This run uses the IHP SG13G2 PDK with a modified .lib file. The gates' delay, capacitance and power values were changed, so the results differ from those of the original IHP SG13G2. The other PDK files (.lef, .gds, wire RC) are unchanged.

===== src/rtl/mips_dbg_pkg.sv =====
// mips_dbg_pkg: shared types and default widths for the MIPS trace buffer.
// TRACE_TIMESTAMP_EN adds a cycle timestamp field to the trace entry.
package mips_dbg_pkg;

    typedef enum logic [1:0] {IDLE, ARMED, POST, DONE} trace_state_t;

    localparam int DEF_ADDR_W = 32;
    localparam int DEF_DATA_W = 32;
    localparam int TS_W       = 32;

    typedef struct packed {
        logic [DEF_ADDR_W-1:0] pc;
        logic [DEF_DATA_W-1:0] instr;
`ifdef TRACE_TIMESTAMP_EN
        logic [TS_W-1:0]       ts;
`endif
    } trace_entry_t;

endpackage


===== src/rtl/trace_ram.sv =====
// trace_ram: one write port, one registered read port with read enable.
// Storage is not reset; only the read register is.
module trace_ram #(
    parameter int DEPTH = 16,
    parameter int W     = 64
) (
    input  logic                     clk,
    input  logic                     rst,
    input  logic                     we_i,
    input  logic [$clog2(DEPTH)-1:0] waddr_i,
    input  logic [W-1:0]             wdata_i,
    input  logic                     re_i,
    input  logic [$clog2(DEPTH)-1:0] raddr_i,
    output logic [W-1:0]             rdata_o
);

    logic [W-1:0] mem [DEPTH];

    always_ff @(posedge clk)
        if (we_i) mem[waddr_i] <= wdata_i;

    always_ff @(posedge clk or posedge rst)
        if (rst) rdata_o <= '0;
        else if (re_i) rdata_o <= mem[raddr_i];

endmodule


===== src/rtl/mips_trace_buffer.sv =====
// mips_trace_buffer: circular {PC, instr} capture frozen POST_TRIG entries after a PC match.
// Define TRACE_TIMESTAMP_EN to store a free-running cycle count per entry and expose rd_ts.
module mips_trace_buffer
    import mips_dbg_pkg::*;
#(
    parameter int ADDR_W    = DEF_ADDR_W,
    parameter int DATA_W    = DEF_DATA_W,
    parameter int DEPTH     = 16,
    parameter int POST_TRIG = 4
) (
    input  logic                       clk,
    input  logic                       reset,
    input  logic                       arm,
    input  logic                       abort,
    input  logic                       trace_valid,
    input  logic [ADDR_W-1:0]          pc_in,
    input  logic [DATA_W-1:0]          instr_in,
    input  logic                       trig_en,
    input  logic [ADDR_W-1:0]          trig_pc,
    input  logic                       rd_en,
    input  logic [$clog2(DEPTH)-1:0]   rd_idx,
    output logic                       busy,
    output logic                       done,
    output logic [$clog2(DEPTH):0]     count,
    output logic [$clog2(DEPTH)-1:0]   trig_pos,
    output logic                       rd_valid,
    output logic                       rd_err,
    output logic [ADDR_W-1:0]          rd_pc,
    output logic [DATA_W-1:0]          rd_instr
`ifdef TRACE_TIMESTAMP_EN
    ,output logic [TS_W-1:0]           rd_ts
`endif
);

    localparam int AW = $clog2(DEPTH);
    localparam int CW = AW + 1;
    localparam logic [CW-1:0] FULL = CW'(DEPTH);
    localparam logic [AW-1:0] PT   = AW'(POST_TRIG);

    typedef struct packed {
        logic [ADDR_W-1:0] pc;
        logic [DATA_W-1:0] instr;
`ifdef TRACE_TIMESTAMP_EN
        logic [TS_W-1:0]   ts;
`endif
    } entry_t;

    trace_state_t  state_q;
    logic [AW-1:0] wr_ptr_q, post_cnt_q, trig_pos_q, rd_addr;
    logic [CW-1:0] count_q, count_d;
    logic          busy_q, done_q, rd_valid_q, rd_err_q, zero_q;
    logic          we, hit, rd_hit, in_range;
    entry_t        wdata, rdata;

`ifdef TRACE_TIMESTAMP_EN
    logic [TS_W-1:0] ts_q;

    always_ff @(posedge clk or posedge reset)
        if (reset) ts_q <= '0;
        else ts_q <= ts_q + 1'b1;
`endif

    always_comb begin
        we       = trace_valid && !abort && !arm && (state_q == ARMED || state_q == POST);
        hit      = state_q == ARMED && trig_en && pc_in == trig_pc;
        count_d  = count_q == FULL ? FULL : count_q + 1'b1;
        rd_hit   = rd_en && state_q == DONE;
        in_range = {1'b0, rd_idx} < count_q;
        // Once the buffer has wrapped, the oldest entry sits at the write pointer.
        rd_addr  = (count_q == FULL ? wr_ptr_q : '0) + rd_idx;
        wdata.pc    = pc_in;
        wdata.instr = instr_in;
`ifdef TRACE_TIMESTAMP_EN
        wdata.ts    = ts_q;
`endif
    end

    always_ff @(posedge clk or posedge reset) begin
        if (reset) begin
            state_q    <= IDLE;
            wr_ptr_q   <= '0;
            post_cnt_q <= '0;
            count_q    <= '0;
            trig_pos_q <= '0;
            busy_q     <= 1'b0;
            done_q     <= 1'b0;
        end else if (abort) begin
            state_q <= IDLE;
            count_q <= '0;
            busy_q  <= 1'b0;
            done_q  <= 1'b0;
        end else if (arm) begin
            state_q    <= ARMED;
            wr_ptr_q   <= '0;
            post_cnt_q <= '0;
            count_q    <= '0;
            trig_pos_q <= '0;
            busy_q     <= 1'b1;
            done_q     <= 1'b0;
        end else if (we) begin
            wr_ptr_q <= wr_ptr_q + 1'b1;
            count_q  <= count_d;
            if ((hit && POST_TRIG == 0) || (state_q == POST && post_cnt_q == AW'(1))) begin
                state_q    <= DONE;
                busy_q     <= 1'b0;
                done_q     <= 1'b1;
                trig_pos_q <= AW'(count_d - CW'(POST_TRIG + 1));
            end else if (hit) begin
                state_q    <= POST;
                post_cnt_q <= PT;
            end else if (state_q == POST) begin
                post_cnt_q <= post_cnt_q - 1'b1;
            end
        end
    end

    // zero_q forces the data outputs to zero after an out-of-range read and holds across idle cycles.
    always_ff @(posedge clk or posedge reset) begin
        if (reset) begin
            rd_valid_q <= 1'b0;
            rd_err_q   <= 1'b0;
            zero_q     <= 1'b0;
        end else begin
            rd_valid_q <= rd_hit;
            rd_err_q   <= rd_hit && !in_range;
            if (rd_hit) zero_q <= !in_range;
        end
    end

    trace_ram #(.DEPTH(DEPTH), .W($bits(entry_t))) u_ram (
        .clk     (clk),
        .rst     (reset),
        .we_i    (we),
        .waddr_i (wr_ptr_q),
        .wdata_i (wdata),
        .re_i    (rd_hit && in_range),
        .raddr_i (rd_addr),
        .rdata_o (rdata)
    );

    assign busy     = busy_q;
    assign done     = done_q;
    assign count    = count_q;
    assign trig_pos = trig_pos_q;
    assign rd_valid = rd_valid_q;
    assign rd_err   = rd_err_q;
    assign rd_pc    = zero_q ? '0 : rdata.pc;
    assign rd_instr = zero_q ? '0 : rdata.instr;
`ifdef TRACE_TIMESTAMP_EN
    assign rd_ts    = zero_q ? '0 : rdata.ts;
`endif

endmodule


===== config.mk =====
export PLATFORM = ihp-sg13g2
export DESIGN_NAME = mips_trace_buffer
export DESIGN_NICKNAME = d
export VERILOG_FILES = /design/src/rtl/mips_dbg_pkg.sv /design/src/rtl/trace_ram.sv /design/src/rtl/mips_trace_buffer.sv
export SDC_FILE = /design/constraint.sdc
export NUM_CORES = 1
export LEC_CHECK = 0
export BUFFER_PORTS_ARGS = -buffer_cell sg13g2_buf_2
export CAP_MARGIN = 20
export CORE_MARGIN = 17
export CORE_UTILIZATION = 55
export CTS_CLUSTER_SIZE = 4
export DETAILED_ROUTE_END_ITERATION = 8
export LIB_FILES = /design/modified/sg13g2_stdcell_typ_1p20V_25C.lib
export PLACE_DENSITY = 0.81
export SLEW_MARGIN = 25
export SYNTH_ARGS = -nofsm -noshare
export SYNTH_HDL_FRONTEND = slang
export SYNTH_HIERARCHICAL = 1
export SYNTH_SLANG_ARGS = --single-unit

===== constraint.sdc =====
create_clock -name clk -period 2.15 [get_ports clk]
set_clock_uncertainty 0.15 [all_clocks]
set_input_delay 0.645 -clock clk [delete_from_list [all_inputs] [get_ports clk]]
set_output_delay 0.645 -clock clk [all_outputs]
set_load 0.1 [all_outputs]

===== ihp-sg13g2_excerpts/config.mk =====
# Excerpt of ihp-sg13g2/config.mk
# A value set with ?= is a default, which the design's own settings replace.
export DONT_USE_CELLS += \
sg13g2_lgcp_1 \
sg13g2_sighold \
sg13g2_slgcp_1 \
sg13g2_dfrbp_2
export IO_PLACER_V ?= Metal2
export IO_PLACER_H ?= Metal3
export CORE_MARGIN ?= 17.5
export PLACE_DENSITY ?= 0.65
export MIN_ROUTING_LAYER    ?= Metal2
export MAX_ROUTING_LAYER    ?= Metal5

===== ihp-sg13g2_excerpts/tech.lef =====
# Excerpt of ihp-sg13g2/lef/sg13g2_tech.lef
LAYER Metal1
  TYPE ROUTING ;
  DIRECTION HORIZONTAL ;
  PITCH 0.42 ;
  WIDTH 0.16 ;
END Metal1
LAYER Metal2
  TYPE ROUTING ;
  DIRECTION VERTICAL ;
  PITCH 0.48 ;
  WIDTH 0.20 ;
END Metal2
LAYER Metal3
  TYPE ROUTING ;
  DIRECTION HORIZONTAL ;
  PITCH 0.42 ;
  WIDTH 0.20 ;
END Metal3
LAYER Metal4
  TYPE ROUTING ;
  DIRECTION VERTICAL ;
  PITCH 0.48 ;
  WIDTH 0.20 ;
END Metal4
LAYER Metal5
  TYPE ROUTING ;
  DIRECTION HORIZONTAL ;
  PITCH 0.42 ;
  WIDTH 0.20 ;
END Metal5
# Excerpt of ihp-sg13g2/lef/sg13g2_stdcell.lef
SITE CoreSite
  CLASS CORE ;
  SIZE 0.48 BY 3.78 ;
END CoreSite

===== ihp-sg13g2_excerpts/setRC.tcl =====
# Excerpt of ihp-sg13g2/setRC.tcl
# Resistance in kohm and capacitance in pF, per um of wire. Final timing uses extracted values instead.
set_layer_rc -layer Metal2 -resistance 2.53519E-03 -capacitance 1.69121E-04
set_layer_rc -layer Metal3 -resistance 1.54329E-03 -capacitance 1.82832E-04
set_layer_rc -layer Metal4 -resistance 6.31424E-04 -capacitance 1.66454E-04
set_layer_rc -layer Metal5 -resistance 6.84051E-04 -capacitance 8.57431E-05
set_wire_rc -signal -resistance 2.07259E-03 -capacitance 1.73072E-04
set_wire_rc -clock -resistance 2.48603E-03 -capacitance 1.44812E-04

===== ihp-sg13g2_excerpts/modified/cells.lib =====
/* Modified .lib (not the original IHP SG13G2 values) */
/* An excerpt, not the whole library; the values are the modified ones that the flow read. It holds,
   for a selection of cell families, the type with the most instances after synthesis of run 1. Some
   cells of the worst setup path after synthesis of run 1 are included. Delay tables are given for
   some arcs of that path, cut to the rows and columns near its slews and loads. Where several
   tables fit an arc's edges, the slowest sets its delay; tables that set no delay on this path are
   left out. Further tables are examples, with their first few index points only. Everything else is
   left out. */
/* /design/modified/sg13g2_stdcell_typ_1p20V_25C.lib (modified) */
library (sg13g2_stdcell_typ_1p20V_25C) {
  delay_model : table_lookup;
  capacitive_load_unit (1,pf);
  leakage_power_unit : "1pW";
  time_unit : "1ns";
  voltage_unit : "1V";
  input_threshold_pct_fall : 50;
  input_threshold_pct_rise : 50;
  nom_voltage : 1.2;
  output_threshold_pct_fall : 50;
  output_threshold_pct_rise : 50;
  slew_lower_threshold_pct_fall : 20;
  slew_lower_threshold_pct_rise : 20;
  slew_upper_threshold_pct_fall : 80;
  slew_upper_threshold_pct_rise : 80;
  power_lut_template (POWER_7x7ds1) {
    variable_1 : input_transition_time;
    variable_2 : total_output_net_capacitance;
  }
  lu_table_template (TIMING_DELAY_7x7ds1) {
    variable_1 : input_net_transition;
    variable_2 : total_output_net_capacitance;
  }
  power_lut_template (passive_POWER_7x1ds1) {
    variable_1 : input_transition_time;
  }
  cell (sg13g2_a21oi_1) {
    area : 9.072;
    cell_leakage_power : 153.399;
    pin (Y) {
      direction : "output";
      function : "!((A1*A2)+B1)";
      timing () {
        related_pin : "A2";
        timing_sense : negative_unate;
        timing_type : combinational;
        cell_rise (TIMING_DELAY_7x7ds1) {
          index_1 ("0.0186, 0.0966, 0.174");
          index_2 ("0.001, 0.0234");
          values ( \
            "0.0571433, 0.193909", \
            "0.0864495, 0.228422", \
            "0.104141, 0.257375" \
          );
        }
      }
    }
    pin (A1) {
      direction : "input";
      capacitance : 0.00394824;
      rise_capacitance : 0.00391156;
      fall_capacitance : 0.00398492;
    }
    pin (A2) {
      direction : "input";
      capacitance : 0.00399483;
      rise_capacitance : 0.00405552;
      fall_capacitance : 0.00393414;
    }
    pin (B1) {
      direction : "input";
      capacitance : 0.00377056;
      rise_capacitance : 0.00386293;
      fall_capacitance : 0.0036782;
    }
  }
  cell (sg13g2_and2_1) {
    area : 9.072;
    cell_leakage_power : 170.636;
    pin (X) {
      direction : "output";
      function : "(A*B)";
      timing () {
        related_pin : "B";
        timing_sense : positive_unate;
        timing_type : combinational;
        cell_rise (TIMING_DELAY_7x7ds1) {
          index_1 ("0.0186, 0.0966");
          index_2 ("0.001, 0.0234");
          values ( \
            "0.0829113, 0.163457", \
            "0.119085, 0.200554" \
          );
        }
      }
    }
    pin (A) {
      direction : "input";
      capacitance : 0.00353416;
      rise_capacitance : 0.00353667;
      fall_capacitance : 0.00353163;
    }
    pin (B) {
      direction : "input";
      capacitance : 0.00352521;
      rise_capacitance : 0.0035994;
      fall_capacitance : 0.00345101;
    }
  }
  cell (sg13g2_buf_16) {
    area : 45.36;
    pin (X) {
      direction : "output";
      function : "A";
      timing () {
        related_pin : "A";
        timing_sense : positive_unate;
        timing_type : combinational;
        cell_rise (TIMING_DELAY_7x7ds1) {
          index_1 ("0.0186, 0.0966");
          index_2 ("0.001, 0.3744");
          values ( \
            "0.0475742, 0.110451", \
            "0.0795685, 0.14346" \
          );
        }
      }
    }
    pin (A) {
      direction : "input";
      capacitance : 0.0248929;
      rise_capacitance : 0.0253103;
      fall_capacitance : 0.0244754;
    }
  }
  cell (sg13g2_buf_8) {
    area : 23.5872;
    cell_leakage_power : 865.863;
    pin (X) {
      direction : "output";
      function : "A";
      timing () {
        related_pin : "A";
        timing_sense : positive_unate;
        timing_type : combinational;
        cell_rise (TIMING_DELAY_7x7ds1) {
          index_1 ("0.0186, 0.0966");
          index_2 ("0.001, 0.1872");
          values ( \
            "0.0474898, 0.109404", \
            "0.0796267, 0.142541" \
          );
        }
      }
      internal_power () {
        related_pin : "A";
        rise_power (POWER_7x7ds1) {
          index_1 ("0.0186, 0.0966, 0.174");
          index_2 ("0.001, 0.1872");
          values ( \
            "0.036906, 0.0411269", \
            "0.036179, 0.0390997", \
            "0.0366333, 0.0384884" \
          );
        }
      }
    }
    pin (A) {
      direction : "input";
      capacitance : 0.012506;
      rise_capacitance : 0.0127149;
      fall_capacitance : 0.0122972;
    }
  }
  cell (sg13g2_dfrbpq_1) {
    area : 48.9888;
    cell_leakage_power : 433.939;
    pin (Q) {
      direction : "output";
      function : "IQ";
      timing () {
        related_pin : "CLK";
        timing_sense : non_unate;
        timing_type : rising_edge;
        cell_rise (TIMING_DELAY_7x7ds1) {
          index_1 ("0.0186, 0.0966, 0.174");
          index_2 ("0.001, 0.0234, 0.039");
          values ( \
            "0.165691, 0.234849, 0.280764", \
            "0.205516, 0.275284, 0.321322", \
            "0.232725, 0.302365, 0.348391" \
          );
        }
      }
    }
    pin (CLK) {
      direction : "input";
      capacitance : 0.00373907;
      rise_capacitance : 0.00400862;
      fall_capacitance : 0.00342459;
      internal_power () {
        rise_power (passive_POWER_7x1ds1) {
          index_1 ("0.0186, 0.0966");
          values ( \
            "0.00961072, 0.00927463" \
          );
        }
      }
    }
    pin (D) {
      direction : "input";
      capacitance : 0.00191649;
      rise_capacitance : 0.00190287;
      fall_capacitance : 0.00193012;
    }
    pin (RESET_B) {
      direction : "input";
      capacitance : 0.00686699;
      rise_capacitance : 0.0068804;
      fall_capacitance : 0.00685581;
    }
    ff (IQ,IQN) {
      clear : "RESET_B'";
      clocked_on : "CLK";
      next_state : "D";
    }
  }
  cell (sg13g2_inv_1) {
    area : 5.4432;
    cell_leakage_power : 45.9923;
    pin (Y) {
      direction : "output";
      function : "!(A)";
      timing () {
        related_pin : "A";
        timing_sense : negative_unate;
        timing_type : combinational;
        cell_rise (TIMING_DELAY_7x7ds1) {
          index_1 ("0.0186, 0.0966");
          index_2 ("0.001, 0.0234, 0.039");
          values ( \
            "0.0170687, 0.0704644, 0.106354", \
            "0.0330617, 0.105725, 0.143044" \
          );
        }
      }
    }
    pin (A) {
      direction : "input";
      capacitance : 0.00367034;
      rise_capacitance : 0.00373658;
      fall_capacitance : 0.00360411;
    }
  }
  cell (sg13g2_mux2_1) {
    area : 18.144;
    cell_leakage_power : 275.9;
    pin (X) {
      direction : "output";
      function : "(!S*A0)+(S*A1)";
      timing () {
        related_pin : "A0";
        timing_sense : positive_unate;
        timing_type : combinational;
        cell_rise (TIMING_DELAY_7x7ds1) {
          index_1 ("0.0186, 0.0966");
          index_2 ("0.001, 0.0234");
          values ( \
            "0.0614324, 0.116346", \
            "0.0890472, 0.144219" \
          );
        }
      }
      internal_power () {
        related_pin : "S";
        rise_power (POWER_7x7ds1) {
          index_1 ("0.0186, 0.0966");
          index_2 ("0.001, 0.0234, 0.039");
          values ( \
            "0.00707988, 0.00737675, 0.0073982", \
            "0.00700864, 0.00729045, 0.007336" \
          );
        }
      }
    }
    pin (A0) {
      direction : "input";
      capacitance : 0.00305861;
      rise_capacitance : 0.00310531;
      fall_capacitance : 0.00301189;
    }
    pin (A1) {
      direction : "input";
      capacitance : 0.00317307;
      rise_capacitance : 0.00321959;
      fall_capacitance : 0.00312655;
    }
    pin (S) {
      direction : "input";
      capacitance : 0.00555534;
      rise_capacitance : 0.00560625;
      fall_capacitance : 0.00550443;
    }
  }
  cell (sg13g2_nand2_1) {
    area : 7.2576;
    cell_leakage_power : 97.4947;
    pin (Y) {
      direction : "output";
      function : "!(A*B)";
      timing () {
        related_pin : "A";
        timing_sense : negative_unate;
        timing_type : combinational;
        cell_rise (TIMING_DELAY_7x7ds1) {
          index_1 ("0.0186, 0.0966, 0.174");
          index_2 ("0.001, 0.0234");
          values ( \
            "0.01772, 0.067751", \
            "0.0340904, 0.10102", \
            "0.0422599, 0.12738" \
          );
        }
      }
    }
    pin (A) {
      direction : "input";
      capacitance : 0.00323224;
      rise_capacitance : 0.00327896;
      fall_capacitance : 0.00318553;
    }
    pin (B) {
      direction : "input";
      capacitance : 0.00333549;
      rise_capacitance : 0.00346755;
      fall_capacitance : 0.00320342;
    }
  }
  cell (sg13g2_nor2_1) {
    area : 7.2576;
    cell_leakage_power : 79.6066;
    pin (Y) {
      direction : "output";
      function : "!(A+B)";
      timing () {
        related_pin : "A";
        timing_sense : negative_unate;
        timing_type : combinational;
        cell_rise (TIMING_DELAY_7x7ds1) {
          index_1 ("0.0186, 0.0966");
          index_2 ("0.001, 0.0234, 0.039");
          values ( \
            "0.0465622, 0.191938, 0.291593", \
            "0.0728278, 0.226484, 0.326474" \
          );
        }
      }
    }
    pin (A) {
      direction : "input";
      capacitance : 0.00431777;
      rise_capacitance : 0.0042773;
      fall_capacitance : 0.00435824;
    }
    pin (B) {
      direction : "input";
      capacitance : 0.00414507;
      rise_capacitance : 0.00424973;
      fall_capacitance : 0.00404038;
    }
  }
  cell (sg13g2_o21ai_1) {
    area : 9.072;
    cell_leakage_power : 119.042;
    pin (Y) {
      direction : "output";
      function : "!((A1+A2)*B1)";
      timing () {
        related_pin : "B1";
        timing_sense : negative_unate;
        timing_type : combinational;
        when : "(!A1 * A2)";
        cell_fall (TIMING_DELAY_7x7ds1) {
          index_1 ("0.0186, 0.0966");
          index_2 ("0.001, 0.0234");
          values ( \
            "0.0204568, 0.0840321", \
            "0.0343835, 0.110486" \
          );
        }
      }
    }
    pin (A1) {
      direction : "input";
      capacitance : 0.00357384;
      rise_capacitance : 0.00367203;
      fall_capacitance : 0.00347566;
    }
    pin (A2) {
      direction : "input";
      capacitance : 0.00354104;
      rise_capacitance : 0.00373919;
      fall_capacitance : 0.00334288;
    }
    pin (B1) {
      direction : "input";
      capacitance : 0.00340221;
      rise_capacitance : 0.0034976;
      fall_capacitance : 0.00330682;
    }
  }
  cell (sg13g2_or2_1) {
    area : 9.072;
    pin (X) {
      direction : "output";
      function : "(A+B)";
      timing () {
        related_pin : "A";
        timing_sense : positive_unate;
        timing_type : combinational;
        cell_rise (TIMING_DELAY_7x7ds1) {
          index_1 ("0.0186, 0.0966");
          index_2 ("0.001, 0.0234, 0.039");
          values ( \
            "0.0417114, 0.0905323, 0.122673", \
            "0.0692125, 0.118421, 0.1506" \
          );
        }
      }
    }
    pin (A) {
      direction : "input";
      capacitance : 0.00350563;
      rise_capacitance : 0.00349221;
      fall_capacitance : 0.00351903;
    }
    pin (B) {
      direction : "input";
      capacitance : 0.00326191;
      rise_capacitance : 0.00333552;
      fall_capacitance : 0.00318828;
    }
  }
  cell (sg13g2_or3_1) {
    area : 12.7008;
    cell_leakage_power : 148.746;
    pin (X) {
      direction : "output";
      function : "(A+B+C)";
    }
    pin (A) {
      direction : "input";
      capacitance : 0.00368381;
      rise_capacitance : 0.00369883;
      fall_capacitance : 0.0036688;
    }
    pin (B) {
      direction : "input";
      capacitance : 0.00358923;
      rise_capacitance : 0.00364142;
      fall_capacitance : 0.00353705;
    }
    pin (C) {
      direction : "input";
      capacitance : 0.00341237;
      rise_capacitance : 0.00354913;
      fall_capacitance : 0.00327563;
    }
  }
  cell (sg13g2_tiehi) {
    area : 7.2576;
    cell_leakage_power : 63.292;
    pin (L_HI) {
      direction : "output";
      function : "1";
    }
  }
  cell (sg13g2_xor2_1) {
    area : 14.5152;
    cell_leakage_power : 170.032;
    pin (X) {
      direction : "output";
      function : "(A^B)";
      timing () {
        related_pin : "B";
        timing_sense : positive_unate;
        timing_type : combinational;
        when : "!A";
        cell_rise (TIMING_DELAY_7x7ds1) {
          index_1 ("0.0186, 0.0966, 0.174");
          index_2 ("0.001, 0.0234");
          values ( \
            "0.0546469, 0.148443", \
            "0.0775085, 0.17289", \
            "0.0930516, 0.188489" \
          );
        }
      }
    }
    pin (A) {
      direction : "input";
      capacitance : 0.00723904;
      rise_capacitance : 0.0073252;
      fall_capacitance : 0.00715287;
    }
    pin (B) {
      direction : "input";
      capacitance : 0.00647087;
      rise_capacitance : 0.00657313;
      fall_capacitance : 0.00636861;
    }
  }
}

(results with the modified .lib)
=== Word-level counts from Yosys, hierarchy flattened ===
Memories as Yosys holds them, arrays and structs flattened. A register that Yosys moved wholly into a read port is not among the register bits.
Index checks and enable logic that the tools add are counted.

* Register bits: 24
* Memory bits (writable): 1024
* Input port bits: 107
* Output and inout port bits: 77
* Logic and storage cells: 81
* Memories: 1

{| class="wikitable"
|+ Memory list
! memory !! words !! bits a word !! read ports !! clocked after Yosys merged registers in !! write ports !! line !! text
|-
| u_ram.mem || 16 || 64 || 1 || 1 || 1 || trace_ram.sv:17 || <nowiki>logic [W-1:0] mem [DEPTH];</nowiki>
|}

* Add/subtract/negate cells: 5
* Magnitude comparators: 1
* Eq/ne operators: 7
* Mux-type cells: 32
* Bitwise operators: 1
* Reductions and logical operators: 24

{| class="wikitable"
|+ Operator list
! kind !! number
|-
| $mux 32 || 2
|-
| $mux 4 || 11
|-
| $eq 32x32->1 || 1
|-
| $mux 5 || 4
|-
| $mux 1 || 10
|-
| $mux 2 || 5
|-
| $logic_and 1x1->1 || 9
|-
| $reduce_bool 3->1 || 3
|-
| $reduce_and 2->1 || 3
|-
| $add 5x1->5 const B || 1
|-
| $eq 5x5->1 const B || 1
|-
| $lt 4x5->1 || 1
|-
| $add 4x1->4 const B || 1
|-
| $add 4x4->4 || 1
|-
| $eq 2x2->1 const B || 2
|-
| $eq 4x1->1 const B || 1
|-
| $reduce_and 4->1 || 1
|-
| $reduce_bool 2->1 || 2
|-
| $reduce_bool 4->1 || 1
|-
| $sub 4x1->4 const B || 1
|-
| $sub 4x3->4 const B || 1
|-
| $logic_not 1->1 || 3
|-
| $reduce_and 3->1 || 1
|-
| $eq 2x1->1 const B || 1
|-
| other kinds (3) || 3
|}

=== Depth between registers and ports, before layout ===
Gate-level depths: netlist of run 1.

* Word-level depth: 8
* Gate-level depth with buffers: 14
* Gate-level depth less buffers: 9

=== By module ===
The synthesis of run 1 kept the hierarchy.

{| class="wikitable"
|+ By module, submodules not included
! module !! times used !! cells each !! area each (sq um) !! sequential area each (sq um)
|-
| trace_ram || 1 || 3640 || 94111.1 || 53299.8
|-
| mips_trace_buffer || 1 || 282 || 3853.8 || 1175.7
|}

=== Worst setup path before layout of run 1 ===
Ideal clock, no wire load.

* Kind: input port to flip-flop
* Start: input rd_idx[0]
* End: register u_ram.rdata_o[11], read port of u_ram.mem
* Library setup time: 151 ps
* Arrival: 1877 ps
* Required time: 1849 ps
* Setup slack: -28 ps
* Cell stages on the path: 14
* Buffers on the path: 5
* Cells stage by stage: and2_1 a221oi_1 or3_1 a21oi_1 xor2_1 buf_8 buf_16 or2_1 buf_4 buf_16 buf_4 or2_1 o21ai_1 a221oi_1

* Elaborated cells on any way between the ends: 3
* Those cells by class: add/sub (1); order compare (1); reduce/logical (1)

{| class="wikitable"
|+ RTL lines
! element !! line !! text
|-
| start, declared || mips_trace_buffer.sv:21 || <nowiki>input logic [$clog2(DEPTH)-1:0] rd_idx,</nowiki>
|-
| $add 4x4->4 || mips_trace_buffer.sv:70 || <nowiki>rd_addr = (count_q == FULL ? wr_ptr_q : '0) + rd_idx;</nowiki>
|-
| via rd_addr[3] || mips_trace_buffer.sv:49 || <nowiki>logic [AW-1:0] wr_ptr_q, post_cnt_q, trig_pos_q, rd_addr;</nowiki>
|-
| end, declared || trace_ram.sv:14 || <nowiki>output logic [W-1:0] rdata_o</nowiki>
|}

The timed path passes the listed nets, and every way through them passes these cells.
A chain may end at the register's enable or synchronous reset.

=== Worst setup path in the final report of run 1 ===
* Start: input rd_idx[0]
* End: register u_ram.rdata_o[21], read port of u_ram.mem

Same word-level chain as after synthesis.

=== Cells and area after synthesis of run 1, for the excerpt's cell types ===
{| class="wikitable"
|+ Cells by type
! library cell !! number !! area of all instances (sq um)
|-
| mux2_1 || 1342 || 24349.2
|-
| dfrbpq_1 || 1112 || 54475.5
|-
| nor2_1 || 319 || 2315.2
|-
| buf_8 || 152 || 3585.3
|-
| o21ai_1 || 124 || 1124.9
|-
| or3_1 || 51 || 647.7
|-
| xor2_1 || 34 || 493.5
|-
| a21oi_1 || 27 || 244.9
|-
| or2_1 || 21 || 190.5
|-
| buf_16 || 18 || 816.5
|-
| inv_1 || 18 || 98.0
|-
| nand2_1 || 16 || 116.1
|-
| and2_1 || 8 || 72.6
|-
| tiehi || 1 || 7.3
|-
| other types (26) || 679 || 9427.6
|-
| all cells || 3922 || 97964.9
|}

=== Slew, load and delay along the worst setup path after synthesis of run 1 ===
Ideal clock, no wire load.

* Kind: input port to flip-flop
* Input arrival: 0.6450 ns

{| class="wikitable"
|+ Arc by arc
! library cell !! timing arc !! transitions !! input transition (ns) !! fanout !! output load (pF) !! arc delay (ns) !! output arrival (ns)
|-
| and2_1 || B->X || rise->rise || 0.0000 || 3 || 0.0138 || 0.1202 || 0.7652
|-
| a221oi_1 || B1->Y || rise->fall || 0.0844 || 2 || 0.0070 || 0.1042 || 0.8694
|-
| or3_1 || B->X || fall->fall || 0.1115 || 1 || 0.0039 || 0.1259 || 0.9954
|-
| a21oi_1 || A2->Y || fall->rise || 0.0279 || 1 || 0.0066 || 0.0948 || 1.0902
|-
| xor2_1 || B->X || rise->rise || 0.0927 || 1 || 0.0127 || 0.1262 || 1.2164
|-
| buf_8 || A->X || rise->rise || 0.0964 || 4 || 0.0348 || 0.0910 || 1.3074
|-
| buf_16 || A->X || rise->rise || 0.0289 || 10 || 0.1159 || 0.0712 || 1.3786
|-
| or2_1 || B->X || rise->rise || 0.0364 || 1 || 0.0056 || 0.0544 || 1.4330
|-
| buf_4 || A->X || rise->rise || 0.0252 || 3 || 0.0366 || 0.0879 || 1.5209
|-
| buf_16 || A->X || rise->rise || 0.0451 || 10 || 0.0748 || 0.0710 || 1.5919
|-
| buf_4 || A->X || rise->rise || 0.0285 || 10 || 0.0349 || 0.0883 || 1.6802
|-
| or2_1 || A->X || rise->rise || 0.0439 || 1 || 0.0035 || 0.0561 || 1.7363
|-
| o21ai_1 || B1->Y || rise->fall || 0.0194 || 1 || 0.0038 || 0.0287 || 1.7650
|-
| a221oi_1 || B1->Y || fall->rise || 0.0304 || 1 || 0.0019 || 0.1119 || 1.8768
|}

* Arrival: 1.8768 ns
* Required time: 1.8490 ns
* Setup slack: -0.0279 ns

(results with the modified .lib)
==> flow_metrics.env, run 1 <==
export IMPL_maxSlewHeadroom=0.876
export IMPL_p_switching_mw=14.7
export IMPL_placementRows=111
export IMPL_portBuffers=183
export IMPL_hpwl_mm=144
export IMPL_place_congestion=0.494
export IMPL_synth_common_cells="1342 x mux2_1, 1112 x dfrbpq_1, 319 x nor2_1"
export IMPL_num_vias=36556
export IMPL_outcome="finished with violations"
export IMPL_numCtsBuffers=359
export IMPL_grt_pass1_vias=38689
export IMPL_ys_flop_type="dfrbpq_1"
export IMPL_die_h_um=456
export IMPL_nNetsFinal=5879
export IMPL_crit_start="rd_idx[0]"
export IMPL_start_kind="input pin"
export IMPL_ys_seq_area_frac=0.556
export IMPL_cp_data_required_time_ns=2.24
export IMPL_grt_pass1_wl_mm=322
export IMPL_holdWs_ns=0.155
export IMPL_yosysUniqueCellTypes=40
export IMPL_multi_input_area_mm2=0.0372
export IMPL_wirelength_mm=220
export IMPL_cts_hold_buffers=0
export IMPL_tightestPinTransition_ns=0.312
export IMPL_tap_cells=0
export IMPL_clock_latency_ns=0.41
export IMPL_netlist_area_leader_share=0.556
export IMPL_viasPerCell=6.29
export IMPL_switching_share=0.212
export IMPL_yosysWarnings=4
export IMPL_ant_nets=0
export IMPL_synth_area_per_cell_um2=25.0
export IMPL_pre_cts_slack_ns=-0.531
export IMPL_num_io_pins=184
export IMPL_route_detailed_drc=0
export IMPL_yosysTopAreaCell="dfrbpq_1"
export IMPL_p_int_mw=54.6
export IMPL_min_from="u_ram/mem[5][31]"
export IMPL_clkSlewWorstSetupHoldPaths_ns=0.02
export IMPL_routedWlPerCell_um=37.9
export IMPL_p_leak_nw=4800
export IMPL_p_seq_frac=0.385
export IMPL_syn_to_final_growth_pct=31.1
export IMPL_path_class="input pin to flop"
export IMPL_timing_fmax_mhz=465
export IMPL_cts_max_level=6
export IMPL_tns_ns=0
export IMPL_worstReg2RegStart="count[3]"
export IMPL_start_util=0.554
export IMPL_root_buffer="buf_16"
export IMPL_grtUsageTotal=0.134
export IMPL_pwr_share_comb=0.045
export IMPL_vdd_drop_max_mv=12.8
export IMPL_power_density_mw_per_mm2=539
export IMPL_clkSinkCount=1112
export IMPL_yosys_cell_count_top_type="mux2_1"
export IMPL_rsz0062_at_grt="yes"
export IMPL_synth_cells=3922
export IMPL_drt_iter0_drc=2051
export IMPL_slew_violations=0
export IMPL_synth_area_mm2=0.0980
export IMPL_drv_cap=0
export IMPL_clkPwrFrac=0.571
export IMPL_cp_max_fo=8
export IMPL_clk_path_buf_depth=4
export IMPL_grt_remaining_overflow=0
export IMPL_die_w_um=456
export IMPL_setup_viol=0
export IMPL_cts_tree="done"
export IMPL_register_area_mm2=0.0545
export IMPL_dieArea_mm2=0.208
export IMPL_dr_pass1_iters=5
export IMPL_arrival_ns=2.24
export IMPL_grt_antenna_before_repair=1
export IMPL_synth_seq_cells=1112
export IMPL_fill_cells=6250
export IMPL_hold_viol_final=0
export IMPL_design_core_area_mm2=0.177
export IMPL_crit_path_end_kind="flop"
export IMPL_hold_path_class="flop to flop"
export IMPL_fanout_violations=1
export IMPL_synthTopCellsByArea="dfrbpq_1 56%, mux2_1 25%, buf_8 3.7%, mux4_1 2.6%, nor2_1 2.4%"
export IMPL_grt_max_degree=17
export IMPL_drive_gt1_frac=0.189
export IMPL_worst_slack_ns=0.000748
export IMPL_violations="fanout limit"
export IMPL_post_layout_total_power_mw=69.2
export IMPL_n_antenna_cell=0
export IMPL_fin_crit_sh=1.00
export IMPL_min_period_ns=2.15
[timing repair]
item                                    in CTS  in global routing
setup buffers                                1                  1
cloned                                       0                  0
endpoints found under the setup margin      66                 90
resized for setup                           34                 55
pin swaps                                    2                  4
endpoints found under the hold margin        0                  0
[through the flow]
step / cells / instance area (um^2) / utilization
after CTS: 5811 / 128000 / 0.724
after global routing: 5812 / 128000 / 0.726
after global placement: 5408 / 110000 / 0.620
after detailed placement: 5409 / 110000 / 0.620
final: 5812 / 128000 / 0.726
after floorplan: 4945 / 105000 / -
[power by group through the flow]
stage | registers, mW | clock network (mW) | logic (mW)
after detailed placement | 26.7 | 0 | 2.87
after global routing | 26.7 | 40.3 | 3.30
final | 26.6 | 39.5 | 3.08
after floorplan | 26.6 | 0 | 2.23
after CTS | 26.6 | 39.4 | 2.98
after global placement | 26.7 | 0 | 2.81
[cell type report]
type	count	area share
clock buffer	401	0.142
inverter	18	0.000791
multi-input combinational	2402	0.290
sequential	1112	0.424
tie	1024	0.0579
timing repair buffer	855	0.0855
[flip-flops by register name, summed over array words and instances (netlist names)]
name,count
rd_err,1
busy,1
zero_q,1
u_ram/rdata_o,64
done,1
post_cnt_q,4
wr_ptr_q,4
u_ram/mem,1024
count,5
state_q,2
rd_valid,1
trig_pos,4
[cell usage in the layout (no fill, tap or decap), types with 4 or more instances in the layout]
master	netlist	final
nand2b_2	3	4
mux2_2	64	64
xnor2_1	9	9
and2_1	8	6
nand4_1	4	4
nand3_1	7	7
nor2b_2	3	17
buf_1	147	293
a21oi_1	27	26
buf_4	58	100
nor2b_1	133	119
o21ai_1	124	124
nor4_2	5	24
xor2_1	34	34
tiehi	1	1024
or2_1	21	21
dfrbpq_1	1112	1110
nor3_1	7	7
nor4_1	100	81
nand2_1	16	16
nor2_1	319	318
buf_8	152	191
nor2_2	8	9
buf_16	18	413
buf_2	14	259
inv_1	18	16
nand2b_1	9	8
or3_1	51	51
mux4_1	68	68
a21o_1	4	4
a221oi_1	22	22
nor3_2	5	5
mux2_1	1342	1342
[logic make-up (layout without fill, tap and decap cells)]
kind of cell	after synthesis	in the layout	share of synthesized area
muxes	1474	1474	0.288
DFF	1112	1112	0.556
and+or+nand+nor	707	707	0.0648
buffers and inverters	407	1274	0.0667
AOI/OAI and AO/OA	178	178	0.0179
xor gates and xnor gates	43	43	0.00637
other	1	1024	0.0000741
[worst max-delay path, stage by stage]
cell and delay [ns]:
buf_2 0.06, and2_2 0.11, a221oi_1 0.20, o21ai_1 0.08, a21oi_2 0.08, xor2_1 0.17, buf_8 0.13, buf_8 0.10
buf_16 0.09, mux4_1 0.14, nor2b_1 0.15, a21oi_1 0.08, a221oi_1 0.20
[final timing paths]
path	to	slack (ns)	cells after the start
setup / recovery	u_ram/rdata_o[21]	0.0007	13
hold / removal	u_ram/mem[5][31]	0.16	1
setup reg to reg	u_ram/rdata_o[21]	0.08	12
hold reg to reg	u_ram/mem[5][31]	0.16	1
max in group asynchronous	u_ram/rdata_o[29]	0.96	4
min in group asynchronous	zero_q	0.49	2
[layer usage]
layer   up-vias  GRT usage  wire length, um
Metal1    17663          -                -
Metal2    17639      0.333           117000
Metal3     1243      0.205            93200
Metal4       11    0.00856            10100
Metal5        -   0.000794              403
No activity file was read; power rests on OpenSTA's default activity.
==> run 2, diff against run 1 <==
SETUP_SLACK_MARGIN = 0.3   (was unset)
(results with the modified .lib)
==> run 2 against run 1 <==
- the run ends with fanout limit, setup timing unresolved
- cell count grew 0.93%
- sequential share of layout area fell by 1.3 points
- maximum frequency decreased by 6.4%
- utilization grew 2.4 points
- via count up 6.9%
- setup slack worse by 0.15 ns
- non-clock buffer count increased by 50
- clock-buffer cell count is 4 higher
- hold slack is essentially flat
==> flow_metrics.env, run 2 (same netlist as run 1, synthesis figures left out) <==
export IMPL_slew_violations=0
export IMPL_arrival_ns=2.43
export IMPL_die_w_um=456
export IMPL_portBuffers=183
export IMPL_register_area_mm2=0.0545
export IMPL_power_density_mw_per_mm2=527
export IMPL_path_cells="buf_2 -> and2_2 -> a221oi_1 -> o21ai_1 -> a21oi_2 -> xor2_1 -> buf_8 -> buf_8 -> buf_16 -> and2_2 -> buf_8 -> buf_8 -> buf_8 -> o21ai_1 -> nor4_2 -> or3_1"
export IMPL_clk_path_buf_depth=4
export IMPL_rsz0062_at_grt="yes"
export IMPL_drive_gt1_frac=0.240
export IMPL_grtUsageTotal=0.139
export IMPL_place_congestion=0.470
export IMPL_cts_tree="done"
export IMPL_cp_num_buf_inv=7
export IMPL_pwr_share_comb=0.050
export IMPL_placementRows=111
export IMPL_ant_nets=0
export IMPL_maxSlewHeadroom=0.864
export IMPL_die_h_um=456
export IMPL_tap_cells=0
export IMPL_grt_pass1_vias=39104
export IMPL_p_int_mw=54.8
export IMPL_vdd_drop_max_mv=9.43
export IMPL_reg2reg_setup_slack_ns=-0.04
export IMPL_pre_cts_slack_ns=-0.337
export IMPL_multi_input_area_mm2=0.0385
export IMPL_worst_slack_ns=-0.146
export IMPL_final_util=0.750
export IMPL_cp_max_fo=6
export IMPL_n_antenna_cell=0
export IMPL_clkPwrFrac=0.568
export IMPL_hold_end="u_ram/mem[9][24]"
export IMPL_wirelength_mm=245
export IMPL_design_core_area_mm2=0.177
export IMPL_timing_fmax_mhz=436
export IMPL_viasPerCell=6.66
export IMPL_hold_path_class="flop to flop"
export IMPL_fill_cells=5694
export IMPL_mostFrequentLayoutCells="1342 x mux2_1, 1106 x dfrbpq_1, 1024 x tiehi, 442 x buf_16, 287 x buf_1"
export IMPL_slowest_delay_ns=0.23
export IMPL_use_metal2=0.359
export IMPL_largest_reg_flops=1024
export IMPL_critPathMostFrequentCell="buf_8"
export IMPL_fin_area_mm2=0.133
export IMPL_drv_cap=0
export IMPL_root_buffer="buf_16"
export IMPL_grt_max_degree=17
export IMPL_grt_pass1_wl_mm=332
export IMPL_slowest_stage="a221oi_1"
export IMPL_min_from="u_ram/mem[9][24]"
export IMPL_start_kind="input pin"
export IMPL_violations="fanout limit, setup timing"
export IMPL_numCtsBuffers=359
export IMPL_cp_data_required_time_ns=2.29
export IMPL_grt_antenna_before_repair=0
export IMPL_p_seq_frac=0.382
export IMPL_worstReg2RegStart="wr_ptr_q[0]"
export IMPL_tightestPinTransition_ns=0.340
export IMPL_outcome="finished with violations"
export IMPL_clock_latency_ns=0.41
export IMPL_post_layout_total_power_mw=69.8
export IMPL_num_vias=39085
export IMPL_worst_path_stages=16
export IMPL_dieArea_mm2=0.208
export IMPL_hpwl_mm=144
export IMPL_switching_share=0.215
export IMPL_clkSinkCount=1112
export IMPL_route_detailed_drc=0
export IMPL_dr_pass1_iters=5
export IMPL_placed_area_mm2=0.109
export IMPL_grtUsagemetal3=0.202
export IMPL_grt_remaining_overflow=0
export IMPL_reg2regPathDepth=15
export IMPL_p_switching_mw=15.0
export IMPL_cts_max_level=6
export IMPL_num_io_pins=184
export IMPL_crit_start="rd_idx[0]"
export IMPL_largest_register="u_ram/mem"
export IMPL_min_period_ns=2.30
export IMPL_cpLargestDelayFamily="simple AND/OR/NAND/NOR gates"
export IMPL_path_class="input pin to flop"
export IMPL_rr_endpoint="u_ram/rdata_o[51]"
export IMPL_clkSlewWorstSetupHoldPaths_ns=0.02
export IMPL_grt_busiest_layer="Metal2"
export IMPL_p_leak_nw=4720
export IMPL_drt_iter0_drc=3165
export IMPL_min_delay_path_depth=1
export IMPL_crit_path_end_kind="flop"
export IMPL_nNetsFinal=5929
export IMPL_syn_to_final_growth_pct=35.3
export IMPL_hold_viol_final=0
export IMPL_fanout_violations=1
export IMPL_fin_crit_sh=1.07
export IMPL_metal4_usage=0.0105
export IMPL_layout_commonest_cell="mux2_1"
export IMPL_setup_viol=52
export IMPL_start_util=0.554
export IMPL_routedWlPerCell_um=41.8
[run 2: cell count changes in the layout (fill, tap and decap cells not counted), sizes merged]
cell and change:
buf +54
[run 2: metal layers]
metal   vias to the layer above  wire, um  share of wire
Metal1                    17775         -              -
Metal2                    19182    132000           0.54
Metal3                     2089     95000           0.39
Metal4                       39     18100          0.074
Metal5                        -       204        0.00083
[run 2: final cells by class]
type	instances	area share
inverters	18	0.000876
tie cells	1024	0.0561
clock buffers	405	0.137
multi-input cells	2402	0.291
flip-flops and latches	1112	0.411
repair buffers	905	0.104
[run 2: worst max path at each step]
stage / to / slack (ns)
final: u_ram/rdata_o[51] / -0.15
after global routing: u_ram/rdata_o[51] / -0.11
after CTS: rd_instr[9] / 0.06
after detailed placement: u_ram/rdata_o[37] / -0.34
after global placement: u_ram/rdata_o[37] / -0.32
after floorplan: u_ram/rdata_o[11] / 0.006
[run 2: worst reg2reg max path, stage delays in order, from the launching register on]
cell and delay, ns:
dfrbpq_2 0.19, and2_2 0.11, a221oi_1 0.23, o21ai_1 0.12
a21oi_2 0.11, xor2_1 0.18, buf_8 0.12, buf_8 0.07
buf_16 0.07, and2_2 0.15, buf_8 0.08, buf_8 0.06
buf_8 0.06, o21ai_1 0.08, nor4_2 0.19, or3_1 0.11
[run 2: through the flow]
| step | hold WS, ns | cells | TNS, ns |
|---|---|---|---|
| after CTS | 0.158 | 5816 | 0 |
| after detailed placement | 0.151 | 5391 | -19.85 |
| after global routing | 0.161 | 5866 | -2.78 |
| after floorplan | 0.135 | 4945 | 0 |
| after global placement | 0.148 | 5391 | -17.60 |
| final | 0.155 | 5866 | -2.36 |
[run 2: power by group through the flow]
stage          clock network (mW)  logic, mW  registers (mW)
6_report                     39.7       3.47            26.7
5_1_grt                      40.5       3.67            26.8
4_1_cts                      39.3       3.13            26.6
3_5_place_dp                    0       2.90            26.7
3_3_place_gp                    0       2.84            26.7
2_1_floorplan                   0       2.24            26.6
[run 2: timing repair]
action,CTS,global route
setup endpoints to repair,414,1014
gates resized for setup,391,219
pin swaps,54,62
setup buffers,20,50
hold buffers,0,0
==> run 3, diff against run 2 <==
--- a/constraint.sdc
+++ b/constraint.sdc
@@ -4,2 +4,2 @@
 set_output_delay 0.645 -clock clk [all_outputs]
-set_load 0.1 [all_outputs]
+set_load 0.005 [all_outputs]
(results with the modified .lib)
==> run 3 against run 2 <==
- the run still ends with fanout limit, setup timing unresolved
- clock power about the same
- setup slack gained 0.13 ns
- utilization decreased by 0.35 points
- clock-buffer cell count fell by 4
- die area stayed put
- routed wire length rose by 0.98%
- via count is essentially flat
==> flow_metrics.env, run 3 (same netlist as run 1, synthesis figures left out) <==
export IMPL_timing_fmax_mhz=461
export IMPL_setup_viol=6
export IMPL_num_io_pins=184
export IMPL_critPathMostFrequentCell="buf_16"
export IMPL_metal4RoutedLength_mm=20.7
export IMPL_slew_violations=0
export IMPL_slowest_delay_ns=0.23
export IMPL_layout_commonest_cell="mux2_1"
export IMPL_start_kind="input pin"
export IMPL_nNetsFinal=5986
export IMPL_clkSlewWorstSetupHoldPaths_ns=0.02
export IMPL_design_core_area_mm2=0.177
export IMPL_cts_tree="done"
export IMPL_holdWs_ns=0.156
export IMPL_clock_latency_ns=0.41
export IMPL_clkSinkCount=1112
export IMPL_p_leak_nw=4720
export IMPL_start_util=0.554
export IMPL_cts_hold_buffers=0
export IMPL_arrival_ns=2.25
export IMPL_power_density_mw_per_mm2=528
export IMPL_clk_path_buf_depth=4
export IMPL_grt_pass1_vias=39567
export IMPL_routedWlPerCell_um=41.8
export IMPL_drv_cap=0
export IMPL_rsz0062_at_grt="yes"
export IMPL_fin_area_mm2=0.132
export IMPL_tns_ns=-0.0734
export IMPL_tap_cells=0
export IMPL_hold_path_class="flop to flop"
export IMPL_cp_max_fo=7
export IMPL_placementRows=111
export IMPL_viasPerCell=6.61
export IMPL_tightestPinTransition_ns=0.347
export IMPL_hold_viol_final=0
export IMPL_violations="fanout limit, setup timing"
export IMPL_fill_cells=5701
export IMPL_syn_to_final_growth_pct=34.7
export IMPL_drive_gt1_frac=0.240
export IMPL_path_class="input pin to flop"
export IMPL_largest_register="u_ram/mem"
export IMPL_maxSlewHeadroom=0.862
export IMPL_placed_area_mm2=0.109
export IMPL_hpwl_mm=144
export IMPL_wirelength_mm=248
export IMPL_dr_pass1_iters=5
export IMPL_grt_remaining_overflow=0
export IMPL_outcome="finished with violations"
export IMPL_drt_iter0_drc=3005
export IMPL_n_antenna_cell=0
export IMPL_grtUsageTotal=0.140
export IMPL_cts_max_level=6
export IMPL_pre_cts_slack_ns=-0.413
export IMPL_final_util=0.746
export IMPL_root_buffer="buf_16"
export IMPL_largest_reg_flops=1024
export IMPL_route_detailed_drc=0
export IMPL_mostFrequentLayoutCells="1341 x mux2_1, 1103 x dfrbpq_1, 1024 x tiehi, 452 x buf_16, 324 x buf_1"
export IMPL_metal2Wirelength_mm=132
export IMPL_grt_pass1_wl_mm=335
export IMPL_worst_slack_ns=-0.0206
export IMPL_numCtsBuffers=359
export IMPL_grt_antenna_before_repair=0
export IMPL_path_cells="buf_8 -> and2_2 -> a221oi_1 -> o21ai_1 -> a21oi_2 -> xor2_1 -> buf_8 -> buf_16 -> buf_16 -> buf_16 -> mux4_1 -> nor2b_2 -> a21oi_2 -> a221oi_1"
export IMPL_crit_path_end_kind="flop"
export IMPL_die_h_um=456
export IMPL_place_congestion=0.476
export IMPL_grt_max_degree=17
export IMPL_vdd_drop_max_mv=8.46
export IMPL_fanout_violations=1
export IMPL_wl_metal3_mm=95.2
export IMPL_ant_nets=0
export IMPL_fin_crit_sh=1.01
export IMPL_cp_data_required_time_ns=2.23
export IMPL_portBuffers=183
export IMPL_dieArea_mm2=0.208
export IMPL_num_vias=39122
export IMPL_die_w_um=456
export IMPL_min_period_ns=2.17
export IMPL_slowest_stage="a221oi_1"
run 3: worst paths after layout:
kind | from | to | slack [ns] | cells after the start
setup / recovery | rd_idx[0] | u_ram/rdata_o[29] | -0.02 | 14
hold / removal | u_ram/mem[5][33] | u_ram/mem[5][33] | 0.16 | 1
setup reg to reg | wr_ptr_q[1] | u_ram/rdata_o[29] | 0.06 | 13
hold reg to reg | u_ram/mem[5][33] | u_ram/mem[5][33] | 0.16 | 1
max in group asynchronous | reset | u_ram/rdata_o[6] | 0.98 | 4
min in group asynchronous | reset | rd_err | 0.37 | 2
run 3: critical path: cells and delay by family:
family,cells,cell delay (ns)
muxes,1,0.11
AOI/OAI and AO/OA,5,0.70
xor gates and xnor gates,1,0.16
buffers and inverters,5,0.37
and+or+nand+nor,2,0.24
run 3: power breakdown:
| group | internal (mW) | switching [mW] | total [mW] |
|---|---|---|---|
| clock | 27.1 | 12.5 | 39.6 |
| sequential | 26.1 | 0.625 | 26.7 |
| combinational | 1.58 | 1.86 | 3.44 |
run 3: layout make-up:
cell class                      count  area [um^2]  share of cell area
Multi-Input combinational cell   2402        38500               0.292
Sequential cell                  1112        54500               0.413
Tie cell                         1024         7430              0.0563
Clock buffer                      401        18200               0.138
Inverter                           18          116            0.000880
Timing Repair Buffer              962        13200               0.100
run 3: stage by stage:
step	total power, mW	cells
floorplan	28.8	4945
global placement	29.5	5416
detailed placement	29.6	5418
CTS	69.0	5852
global route	70.8	5919
finish	69.7	5919
run 3: repair_timing:
item,in CTS,in global routing
cloned,0,0
setup endpoints to repair,843,982
setup buffers,33,67
endpoints found under the hold margin,0,0
pin swaps,63,56
gates resized for setup,311,198
run 3: metal layers:
layer | part of all wire | track usage | up-vias
Metal5 | 0.00013 | 0 | -
Metal2 | 0.53 | 0.362 | 19211
Metal4 | 0.084 | 0.0142 | 10
Metal1 | - | - | 17865
Metal3 | 0.38 | 0.201 | 2036
